===== src/rtl/cam_cpi_tx.sv =====
// cam_cpi_tx - camera-side CPI transmitter for emulation and directed tests.
//
// This block stands in for a real camera sensor. It generates CPI frames with
// pclk, vsync, hsync and an 8-bit data bus. The frames carry a ramp, constant
// or checkerboard test pattern.
//
// Frame layout (all states are whole line periods of LINE_BYTES+H_BLANK pclk):
//   VSYNC (VS_LINES) -> VBP (VBP_LINES) -> ACTIVE (LINES) -> VFP (VFP_LINES)
// A state whose line count is 0 is skipped.
//
// Handshake: start_i is a one-cycle strobe accepted only in IDLE (busy_o=0).
// stop_i is a one-cycle strobe honoured only while busy. The frame in flight
// always completes before the block returns to IDLE.
//
// Ports:
//   clk_i, rst_i     system clock, asynchronous active-high reset
//   start_i          start strobe (ignored while busy_o=1)
//   stop_i           finish the current frame, then go idle
//   frame_num_i      frames per start, 0 = continuous (sampled on start)
//   pattern_i        0=ramp, 1=constant, 2=checker, 3=constant (sampled on start)
//   const_i          constant-pattern byte (sampled on start)
//   cam_pclk_o       pixel clock (low half first in every period)
//   cam_vsync_o      frame sync, active-high
//   cam_hsync_o      line valid, active-high
//   cam_data_o       pixel byte
//   busy_o           high while a frame sequence is running
//   frame_done_o     one-cycle pulse on the last clk of each frame
//   frame_cnt_o      frames completed since the last start (wraps)
module cam_cpi_tx #(
    parameter int PCLK_HALF  = 2,
    parameter int LINE_BYTES = 640,
    parameter int LINES      = 240,
    parameter int H_BLANK    = 16,
    parameter int VS_LINES   = 2,
    parameter int VBP_LINES  = 4,
    parameter int VFP_LINES  = 4
) (
    input  logic       clk_i,
    input  logic       rst_i,
    input  logic       start_i,
    input  logic       stop_i,
    input  logic [7:0] frame_num_i,
    input  logic [1:0] pattern_i,
    input  logic [7:0] const_i,
    output logic       cam_pclk_o,
    output logic       cam_vsync_o,
    output logic       cam_hsync_o,
    output logic [7:0] cam_data_o,
    output logic       busy_o,
    output logic       frame_done_o,
    output logic [7:0] frame_cnt_o
);

    typedef enum logic [2:0] {
        S_IDLE,
        S_VSYNC,
        S_VBP,
        S_ACTIVE,
        S_VFP
    } state_t;

    localparam int PERIOD_CLKS  = 2 * PCLK_HALF;
    localparam int LINE_PERIODS = LINE_BYTES + H_BLANK;
    localparam int PW           = $clog2(PERIOD_CLKS + 1);
    localparam int BW           = $clog2(LINE_PERIODS + 1);

    localparam logic [PW-1:0] PHASE_LAST = PW'(PERIOD_CLKS - 1);
    localparam logic [PW-1:0] PHASE_HIGH = PW'(PCLK_HALF);
    localparam logic [BW-1:0] BYTE_LAST  = BW'(LINE_PERIODS - 1);
    localparam logic [BW-1:0] BYTE_ACT   = BW'(LINE_BYTES);

    state_t        state, state_next;
    logic [PW-1:0] phase;
    logic [BW-1:0] byte_cnt;
    logic [15:0]   line_cnt;
    logic [7:0]    frame_cnt;
    logic [7:0]    frame_num_q;
    logic [1:0]    pattern_q;
    logic [7:0]    const_q;
    logic          stop_flag;

    logic          period_end;
    logic          line_end;
    logic          state_end;
    logic          frame_done;
    logic          count_hit;
    logic          stop_req;
    logic [15:0]   b16;
    logic [7:0]    pix;

    // Next frame-layout state after s, skipping states with zero lines.
    // S_IDLE as the result means "no more states in this frame"; as the
    // argument it asks for the first state of a frame. Later tests
    // override earlier ones, so the nearest non-empty state wins.
    function automatic state_t after_state(input state_t s);
        state_t r;
        r = S_IDLE;
        if ((s == S_IDLE || s == S_VSYNC || s == S_VBP || s == S_ACTIVE) && VFP_LINES > 0)
            r = S_VFP;
        if ((s == S_IDLE || s == S_VSYNC || s == S_VBP) && LINES > 0)
            r = S_ACTIVE;
        if ((s == S_IDLE || s == S_VSYNC) && VBP_LINES > 0)
            r = S_VBP;
        if (s == S_IDLE && VS_LINES > 0)
            r = S_VSYNC;
        return r;
    endfunction

    function automatic logic [15:0] last_line(input state_t s);
        logic [15:0] r;
        case (s)
            S_VSYNC:  r = 16'(VS_LINES - 1);
            S_VBP:    r = 16'(VBP_LINES - 1);
            S_ACTIVE: r = 16'(LINES - 1);
            S_VFP:    r = 16'(VFP_LINES - 1);
            default:  r = 16'd0;
        endcase
        return r;
    endfunction

    // A stop strobe in the frame's final cycle still counts for this frame.
    assign stop_req  = stop_flag | stop_i;
    assign count_hit = (frame_num_q != 8'd0) && ((frame_cnt + 8'd1) == frame_num_q);

    always_comb begin
        state_next = state;
        frame_done = 1'b0;
        period_end = (phase == PHASE_LAST);
        line_end   = period_end && (byte_cnt == BYTE_LAST);
        state_end  = line_end && (line_cnt == last_line(state));
        case (state)
            S_IDLE: begin
                if (start_i)
                    state_next = after_state(S_IDLE);
            end
            default: begin
                if (state_end) begin
                    if (after_state(state) == S_IDLE) begin
                        frame_done = 1'b1;
                        state_next = (stop_req || count_hit) ? S_IDLE : after_state(S_IDLE);
                    end else begin
                        state_next = after_state(state);
                    end
                end
            end
        endcase
    end

    always_ff @(posedge clk_i or posedge rst_i) begin
        if (rst_i) begin
            state       <= S_IDLE;
            phase       <= '0;
            byte_cnt    <= '0;
            line_cnt    <= '0;
            frame_cnt   <= '0;
            frame_num_q <= '0;
            pattern_q   <= '0;
            const_q     <= '0;
            stop_flag   <= 1'b0;
        end else begin
            state <= state_next;
            if (state == S_IDLE) begin
                phase    <= '0;
                byte_cnt <= '0;
                line_cnt <= '0;
                if (start_i) begin
                    frame_num_q <= frame_num_i;
                    pattern_q   <= pattern_i;
                    const_q     <= const_i;
                    frame_cnt   <= '0;
                    // A stop in the same cycle as start is dropped.
                    stop_flag   <= 1'b0;
                end
            end else begin
                if (stop_i)
                    stop_flag <= 1'b1;
                if (frame_done)
                    frame_cnt <= frame_cnt + 8'd1;
                phase <= period_end ? '0 : phase + PW'(1);
                if (period_end)
                    byte_cnt <= line_end ? '0 : byte_cnt + BW'(1);
                if (line_end)
                    line_cnt <= state_end ? 16'd0 : line_cnt + 16'd1;
            end
        end
    end

    // Byte/line/frame counters only move at period boundaries. As a result
    // every output below changes on the cycle pclk goes low.
    assign b16 = 16'(byte_cnt);

    always_comb begin
        pix = const_q;
        case (pattern_q)
            2'd0:    pix = b16[7:0] + line_cnt[7:0] + frame_cnt;
            2'd2:    pix = (b16[3] ^ line_cnt[3]) ? 8'hFF : 8'h00;
            default: pix = const_q;
        endcase
    end

    assign busy_o       = (state != S_IDLE);
    assign cam_pclk_o   = busy_o && (phase >= PHASE_HIGH);
    assign cam_vsync_o  = (state == S_VSYNC);
    assign cam_hsync_o  = (state == S_ACTIVE) && (byte_cnt < BYTE_ACT);
    assign cam_data_o   = cam_hsync_o ? pix : 8'h00;
    assign frame_done_o = frame_done;
    assign frame_cnt_o  = frame_cnt;

endmodule


===== config.mk =====
export PLATFORM = asap7
export DESIGN_NAME = cam_cpi_tx
export DESIGN_NICKNAME = d
export VERILOG_FILES = /design/src/rtl/cam_cpi_tx.sv
export SDC_FILE = /design/constraint.sdc
export NUM_CORES = 1
export LEC_CHECK = 0
export ABC_AREA = 0
export BUFFER_PORTS_ARGS = -buffer_cell BUFx2_ASAP7_75t_R
export CAP_MARGIN = 10
export CORE_UTILIZATION = 40
export CORNER = BC
export CTS_CLUSTER_DIAMETER = 20
export DETAILED_ROUTE_END_ITERATION = 16
export GPL_ROUTABILITY_DRIVEN = 0
export HOLD_SLACK_MARGIN = 8.0
export PLACE_DENSITY_LB_ADDON = 0.12
export SETUP_SLACK_MARGIN = 50.0
export SYNTH_ARGS = -nofsm -noshare
export SYNTH_HDL_FRONTEND = slang
export SYNTH_SLANG_ARGS = --single-unit
export TNS_END_PERCENT = 1

===== constraint.sdc =====
# times in ps, capacitances in fF
create_clock -name clk_i -period 340 [get_ports clk_i]
set_input_delay 34 -clock clk_i [delete_from_list [all_inputs] [get_ports clk_i]]
set_output_delay 34 -clock clk_i [all_outputs]
set_load 5 [all_outputs]

==> impl_metrics.tcl, run 1 <==
set metrics [dict create \
    critPathBufInv 3 \
    fin_ws_ps -0.0143 \
    clock_sinks 59 \
    ys_async_sr_fraction 1.00 \
    initial_core_util 0.408 \
    diodes 0 \
    r2r_slack_ps 51 \
    maxSlewHeadroom 0.538 \
    irDropWorstVdd_mv 2.55 \
    num_rows 44 \
    crit_type "reg2out" \
    crit_family "adder cells" \
    reg2reg_depth 7 \
    slew_violations 0 \
    cts_tree "built" \
    numPortBuffers 42 \
    ys_ff_latch 59 \
    io_pins 43 \
    drtIter0Drc 56 \
    synth_warnings 1 \
    postSynthAreaPerCell_um2 0.147 \
    holdPathStages 3 \
    pwr_density_cell_nw_per_um2 11000 \
    area_growth_pct 24.8 \
    htreeDepth 3 \
    min-delay-start "pattern_i[0]" \
    placedCellCount 585 \
    nFillCells 767 \
    skew_ps 2.43 \
    dieArea_um2 198 \
    worstSkewPairLatency_ps 46 \
    via_per_inst 6.54 \
    cp.arrival_ps 306 \
    cts_buffers 9 \
    grt_pass1_wl_um 1970 \
    clk_pin_slew_ps 15 \
    hp-class "in2reg" \
    antenna_left 0 \
    drt_pre_antenna_iters 3 \
    post-route-drc-count 0 \
    path_max_fanout 2 \
    status "finished with violations" \
    synth.top_cell.area_share 0.384 \
    setup_viol 1 \
    startpoint_type "flop" \
    multiInputGateArea_um2 32.9 \
    netlist.top_cell.by_area "DFFASRHQNx1" \
    grt_pass1_vias 3934 \
    core_area_um2 143 \
    whs_ps 13.1 \
    placed_area_um2 66.6 \
    wl_m2_um 505 \
    min_period_over_period 1.00 \
    drive_above_1_share 0.452 \
    wirelength_um 1240 \
    fin_cells 643 \
    overflow 0 \
    hpwl_um 905 \
    violations "setup timing" \
    hold_viol_final 0 \
    ys_seq_area_frac 0.384 \
    hold_end "pattern_q[0]" \
    track_usage 0.0794 \
    fmax_ghz 2.94 \
    syn_inst 397 \
    dr_wl_m4_um 74 \
    path_depth 11 \
    tightestPinTransition_ps 148 \
    die_w_um 14.1 \
    cp-end-kind "primary output" \
    yosys-top-cells-area "DFFASRHQNx1, XNOR2x2, OA21x2" \
    rr_endpoint "line_cnt[13]" \
    final_net_count 580 \
    period_needed_ps 340 \
    grt_start_max_net_pins 60 \
    rsz0062_at_grt "yes" \
    ys.flop_type "DFFASRHQNx1" \
    required_ps 306 \
    final_cell_mix "DFFASRHQNx1, TIEHIx1, BUFx2, BUFx3, INVx1" \
    drv_cap 0 \
    crit_chain "FAx1 -> BUFx3 -> NAND2x2 -> FAx1 -> INVx1 -> MAJx2 -> MAJx2 -> AOI221x1 -> OA211x2 -> AO211x2 -> BUFx6f" \
    clock_tree.root_cell "BUFx4" \
    vias 4205 \
    die_h_um 14.1 \
    critPathSlowestCell "DFFASRHQNx1" \
    seqCellArea_um2 22.4 \
    syn_area_um2 58.3 \
    cts_buffer_depth 2 \
    p_leak_nw 43.2 \
    synth_cell_types 45 \
    cp_slowest_stage_delay_ps 51 \
    power_uw 800 \
    postLayoutCellArea_um2 72.8 \
    r2r-start "byte_cnt[0]" \
    m3_length_um 622 \
    drt-wirelength-per-cell_um 1.92 \
]
## state kept, by name (all words and copies together), names as in the netlist
signal	flops
line_cnt	16
byte_cnt	10
const_q	8
frame_cnt_o	8
frame_num_q	8
phase	3
state	3
pattern_q	2
stop_flag	1
## kinds of logic after synthesis
kind of cell / share of synthesized area
flip-flops: 0.384
AND/OR/NAND/NOR: 0.220
other: 0.000750
adder cells (fa/ha/maj): 0.0393
AO/OA/AOI/OAI: 0.184
buffers and inverters: 0.0565
XOR/XNOR: 0.116
## final cells by class
cell class | count | area share
Multi-Input combinational cell | 278 | 0.452
Tie cell | 59 | 0.0355
Tap cell | 88 | 0.0353
Inverter | 41 | 0.0252
Clock buffer | 16 | 0.0268
Sequential cell | 59 | 0.307
Timing Repair Buffer | 102 | 0.118
## how the worst max path moves through the flow
stage	slack, ps	to	startpoint
5_1_grt	-13	cam_data_o[7]	frame_cnt_o[1]
4_1_cts	-12	cam_data_o[7]	byte_cnt[2]
3_5_place_dp	1	cam_data_o[6]	line_cnt[5]
3_3_place_gp	5	cam_data_o[6]	line_cnt[5]
2_1_floorplan	27	cam_data_o[7]	frame_cnt_o[2]
6_report	-0.01	cam_data_o[7]	frame_cnt_o[1]
## power by group
group	internal [mW]	leakage (nW)	switching, mW
clock	0.140	1.58	0.0965
sequential	0.245	6.43	0.0473
combinational	0.159	35.2	0.113
total	0.544	43.2	0.256
## metrics by stage
step           setup WS (ps)   util  TNS, ps
6_report             -0.0143  0.509  -0.0143
5_1_grt                -12.5  0.509    -24.4
4_1_cts                -12.4  0.503    -18.9
3_5_place_dp            1.14  0.465        0
3_3_place_gp            4.59  0.465        0
2_1_floorplan           27.1      -        0
## synthesized netlist by cell type, types with 3 or more instances
master / n
XOR2x2: 17
INVx1: 41
OAI22x1: 3
XNOR2x2: 24
OAI21x1: 7
AND4x1: 3
AND3x1: 24
OA211x2: 5
AND5x1: 4
AND2x2: 14
OR4x1: 3
OR4x2: 4
AO31x2: 3
BUFx2: 15
NAND2x1: 31
AO21x1: 13
FAx1: 8
OA21x2: 33
OR2x2: 8
OR3x1: 13
NOR2x1: 15
AO22x1: 8
OA31x2: 3
OR3x4: 3
MAJx2: 5
OR5x1: 8
DFFASRHQNx1: 59
## routing by layer
metal,track usage,share of wire,up-vias
M5,0.0279,0.028,0
M2,0.180,0.41,2411
M6,0,0,0
M4,0.0188,0.060,31
M7,0,0,-
M3,0.161,0.50,169
M1,-,-,1594
## tightest hold or removal path: cells and delay by family
kind                   cells  cell delay (ps)
AOI/OAI and AO/OA          1               16
buffers and inverters      2               22
## what timing repair did
action | in CTS | in global routing
hold endpoints to repair | 19 | 0
pin swaps | 20 | 15
hold buffers | 19 | 0
gates resized for setup | 19 | 7
setup buffers | 16 | 7
setup endpoints to repair | 7 | 9
Power figures use the tool's default switching activity.
==> run 2, diff against run 1 <==
HOLD_SLACK_MARGIN = not set   (was 8.0)
clock period = 370 ps   (was 340 ps; I/O delays follow)
==> run 2 against run 1 <==
Net effect: the run now ends clean; sequential share of layout area up 1.4 points; final cell count down 5.1%; critical path depth unchanged; worst hold slack worse by 9.1 ps; clock power down 7%; first-iteration DRC count up 82%; critical path type unchanged; critical endpoint unchanged.
==> impl_metrics.tcl, run 2 (synthesized netlist as in run 1, its figures left out) <==
set metrics [dict create \
    io_pins 43 \
    largest_reg_flops 16 \
    fin_ws_ps 23.5 \
    setup_viol 0 \
    grt_start_max_net_pins 35 \
    min_period_over_period 0.936 \
    clk_pin_slew_ps 16 \
    reg.largest.list "line_cnt: 16 flops, byte_cnt: 10 flops" \
    final_cell_mix "DFFASRHQNx1, TIEHIx1, BUFx2, INVx1, OA21x2" \
    grt_pass1_wl_um 1910 \
    worstSkewPairLatency_ps 46 \
    htreeDepth 3 \
    irDropWorstVdd_mv 2.55 \
    cts_buffers 9 \
    clock_tree.root_cell "BUFx4" \
    drt-wirelength-per-cell_um 1.98 \
    final_net_count 548 \
    postCtsHoldBufs 0 \
    drtIter0Drc 102 \
    power_uw 716 \
    status "finished, final reports clean" \
    die_w_um 14.1 \
    holdPathStages 2 \
    hold_viol_final 0 \
    cp-end-kind "primary output" \
    drt_pre_antenna_iters 2 \
    cp.arrival_ps 309 \
    hp-class "in2reg" \
    diodes 0 \
    post-route-drc-count 0 \
    core_area_um2 143 \
    dieArea_um2 198 \
    fmax_ghz 2.89 \
    critPathSlowestCell "DFFASRHQNx1" \
    regMostFlops "line_cnt" \
    crit_type "reg2out" \
    cp_slowest_stage_delay_ps 46 \
    clock_sinks 59 \
    die_h_um 14.1 \
    drive_above_1_share 0.416 \
    cts_buffer_depth 2 \
    crit_chain "INVx2 -> FAx1 -> BUFx3 -> FAx1 -> INVx1 -> MAJx2 -> MAJx2 -> AOI221x1 -> OA211x2 -> AO211x2 -> BUFx6f" \
    preCtsSetupSlack_ps 24.5 \
    path_max_fanout 4 \
    area_growth_pct 19.4 \
    fin_setup_tns_ps 0 \
    drv_cap 0 \
    numPortBuffers 42 \
    required_ps 333 \
    track_usage 0.0777 \
    antenna_left 0 \
    cts_tree "built" \
    startpoint_type "flop" \
    rsz0062_at_grt "yes" \
    via_per_inst 6.62 \
    initial_core_util 0.408 \
    skew_ps 2.91 \
    hpwl_um 894 \
    grt_pass1_vias 3774 \
    tightestPinTransition_ps 173 \
    maxSlewHeadroom 0.460 \
    nFillCells 750 \
    reg2reg_depth 7 \
    overflow 0 \
    slew_violations 0 \
    pwr_density_cell_nw_per_um2 10300 \
    period_needed_ps 346 \
    vias 4037 \
    wirelength_um 1210 \
    p_leak_nw 39.9 \
    num_rows 44 \
]
## run 2: repair_timing
item	4_1_cts	5_1_grt
pin swaps	7	0
endpoints found under the setup margin	6	6
setup buffers	17	0
gates resized for setup	5	0
## run 2: metrics by stage
stage / hold slack (ps) / utilization / instance area, µm² / cells
final: 4.00 / 0.487 / 69.6 / 610
after global routing: 0.105 / 0.487 / 69.6 / 610
after CTS: 1.96 / 0.487 / 69.6 / 610
after detailed placement: 46.9 / 0.462 / 66.0 / 578
after global placement: 48.4 / 0.462 / 66.0 / 578
after floorplan: 40.7 / - / 60.9 / 455
## run 2: layout make-up
type / count / area (µm²) / area share
tie cells: 59 / 2.58 / 0.0371
inverters: 41 / 1.84 / 0.0264
well taps: 88 / 2.57 / 0.0368
repair buffers: 70 / 5.64 / 0.0810
flip-flops and latches: 59 / 22.4 / 0.321
clock buffers: 15 / 1.98 / 0.0285
multi-input cells: 278 / 32.7 / 0.469
## run 2: report_power, final
group	internal [mW]	switching, mW
combinational	0.129	0.0973
sequential	0.225	0.0446
clock	0.133	0.0865
## run 2: routing by layer
| layer | up-vias | wire length, µm | GRT usage |
|---|---|---|---|
| M1 | 1530 | - | - |
| M2 | 2307 | 493 | 0.177 |
| M3 | 170 | 616 | 0.158 |
| M4 | 30 | 68 | 0.0192 |
| M5 | 0 | 30 | 0.0247 |
| M6 | 0 | 0 | 0 |
| M7 | - | 0 | 0 |
## run 2: path summary, 6_finish.rpt
check | slack, ps | start | endpoint
setup / recovery | 24 | line_cnt[2] | cam_data_o[7]
hold / removal | 4 | const_i[6] | const_q[6]
setup reg to reg | 82 | byte_cnt[1] | line_cnt[13]
hold reg to reg | 47 | stop_flag | stop_flag
max in group asynchronous | 257 | rst_i | state[2]
min in group asynchronous | 33 | rst_i | const_q[4]
## run 2: critical path: cells and delay by family (launching register included)
family	cells	cell delay, ps
fa+ha+maj	4	106
flops	1	46
compound gates	3	56
buf+inv	4	53
==> run 3, diff against run 2 <==
CELL_PAD_IN_SITES_DETAIL_PLACEMENT = 0   (was not set)
CELL_PAD_IN_SITES_GLOBAL_PLACEMENT = 1   (was not set)
==> run 3 against run 2 <==
Net effect: largest power group unchanged; first-iteration DRC count decreased by 54%; clock-buffer cell count decreased by 1; die area unchanged; utilization increased by 0.11 points; critical endpoint is now cam_data_o[3]; final cell count increased by 0.66%; total power increased by 0.29%; sequential power about the same; register-to-register slack improved by 2 ps; largest cell class unchanged; non-clock buffer count increased by 3.
==> impl_metrics.tcl, run 3 (synthesized netlist as in run 1, its figures left out) <==
set metrics [dict create \
    status "finished, final reports clean" \
    via_per_inst 6.55 \
    die_h_um 14.1 \
    r2r_slack_ps 83 \
    regMostFlops "line_cnt" \
    p_seq_frac 0.376 \
    power.switching_uw 236 \
    r2r-start "byte_cnt[1]" \
    nFillCells 779 \
    final_cell_mix "DFFASRHQNx1, TIEHIx1, BUFx2, INVx1, OA21x2" \
    path_max_fanout 4 \
    track_usage 0.0774 \
    seqCellArea_um2 22.4 \
    reg.largest.list "line_cnt: 16 flops, byte_cnt: 10 flops" \
    fin_ws_ps 20.6 \
    rr_endpoint "line_cnt[13]" \
    drv_cap 0 \
    cts_buffers 9 \
    p_int_uw 481 \
    reg2reg_depth 7 \
    vias 4024 \
    grt_pass1_vias 3748 \
    cp-end-kind "primary output" \
    antenna_left 0 \
    hold_viol_final 0 \
    worstSkewPairLatency_ps 47 \
    hp-class "in2reg" \
    power_uw 718 \
    drt_pre_antenna_iters 4 \
    clock_tree.root_cell "BUFx4" \
    period_needed_ps 349 \
    drtIter0Drc 47 \
    multiInputGateArea_um2 32.6 \
    fmax_ghz 2.86 \
    slew_violations 0 \
    num_rows 44 \
    required_ps 333 \
    htreeDepth 3 \
    drive_above_1_share 0.418 \
    die_w_um 14.1 \
    clk_pin_slew_ps 16 \
    pwr_density_cell_nw_per_um2 10300 \
    rsz0062_at_grt "yes" \
    setup_viol 0 \
    drt-wirelength-per-cell_um 1.97 \
    power.share.combinational 0.320 \
    area_growth_pct 19.7 \
    largest_reg_flops 16 \
    maxSlewHeadroom 0.541 \
    initial_core_util 0.408 \
    fin_setup_tns_ps 0 \
    tightestPinTransition_ps 147 \
    overflow 0 \
    wirelength_um 1210 \
    cts_buffer_depth 2 \
    endpoint "cam_data_o[3]" \
    p_leak_nw 40.2 \
    preCtsSetupSlack_ps 29.3 \
    numPortBuffers 42 \
    core_area_um2 143 \
    grt_pass1_wl_um 1900 \
    irDropWorstVdd_mv 2.71 \
    switching_share 0.330 \
    diodes 0 \
    clock_sinks 59 \
    dieArea_um2 198 \
    crit_type "reg2out" \
    p_clk_frac 0.305 \
    post-route-drc-count 0 \
    skew_ps 3.22 \
    cp.arrival_ps 312 \
    cts_tree "built" \
    hpwl_um 866 \
    startpoint_type "flop" \
    postCtsHoldBufs 0 \
    final_net_count 551 \
    cp-startpoint "frame_cnt_o[2]" \
    grt_start_max_net_pins 60 \
    min_period_over_period 0.944 \
    io_pins 43 \
]
[run 3: changes by cell type in the layout (fill, tap and decap cells not counted), sizes merged]
cell  delta
BUF      +2
INV      +2
[run 3: per-stage QoR]
| stage | util | area, µm² | cells | hold slack (ps) |
|---|---|---|---|---|
| 3_3_place_gp | 0.461 | 66.0 | 578 | 46.7 |
| 4_1_cts | 0.486 | 69.5 | 611 | 1.60 |
| 5_1_grt | 0.488 | 69.8 | 614 | 0.504 |
| 6_report | 0.488 | 69.8 | 614 | 3.35 |
| 2_1_floorplan | - | 60.9 | 455 | 40.7 |
| 3_5_place_dp | 0.461 | 66.0 | 578 | 46.9 |
[run 3: worst min-delay path by stage]
stage	cells after the start	slack [ps]	to	startpoint
CTS	2	2	const_q[2]	const_i[2]
global route	2	0.5	pattern_q[0]	pattern_i[0]
finish	2	3	const_q[2]	const_i[2]
global placement	2	47	stop_flag	stop_flag
detailed placement	2	47	stop_flag	stop_flag
floorplan	1	41	stop_flag	stop_i
[run 3: layout make-up]
cell class              count  share of cell area
flip-flops and latches     59               0.320
clock inverters             2             0.00251
tie cells                  59              0.0370
well taps                  88              0.0368
multi-input cells         278               0.467
inverters                  41              0.0263
repair buffers             73              0.0840
clock buffers              14              0.0259
[run 3: critical path, stage by stage, from the launching register on]
cell	delay, ps
DFFASRHQNx1	46
INVx2	11
FAx1	44
BUFx3	19
FAx1	19
BUFx3	17
BUFx3	11
XNOR2x2	20
XNOR2x2	24
AO22x1	18
OA21x2	17
BUFx2	19
[run 3: what timing repair did]
| item | CTS | global route |
|---|---|---|
| pin swaps | 7 | 4 |
| setup endpoints to repair | 6 | 6 |
| resized for setup | 2 | 3 |
| setup buffers | 17 | 3 |
[run 3: metal layers]
metal	vias up	track usage	routed length (µm)
M4	37	0.0233	69
M1	1535	-	-
M5	2	0.0230	32
M3	150	0.153	601
M7	-	0	0
M2	2300	0.179	508
M6	0	0	0
[run 3: power by group through the flow]
stage               logic (mW)  registers [mW]  clock network (mW)
floorplan                0.195           0.267                   0
global placement         0.208           0.277                   0
detailed placement       0.209           0.277                   0
CTS                      0.224           0.269               0.223
global route             0.239           0.273               0.230
finish                   0.229           0.270               0.219
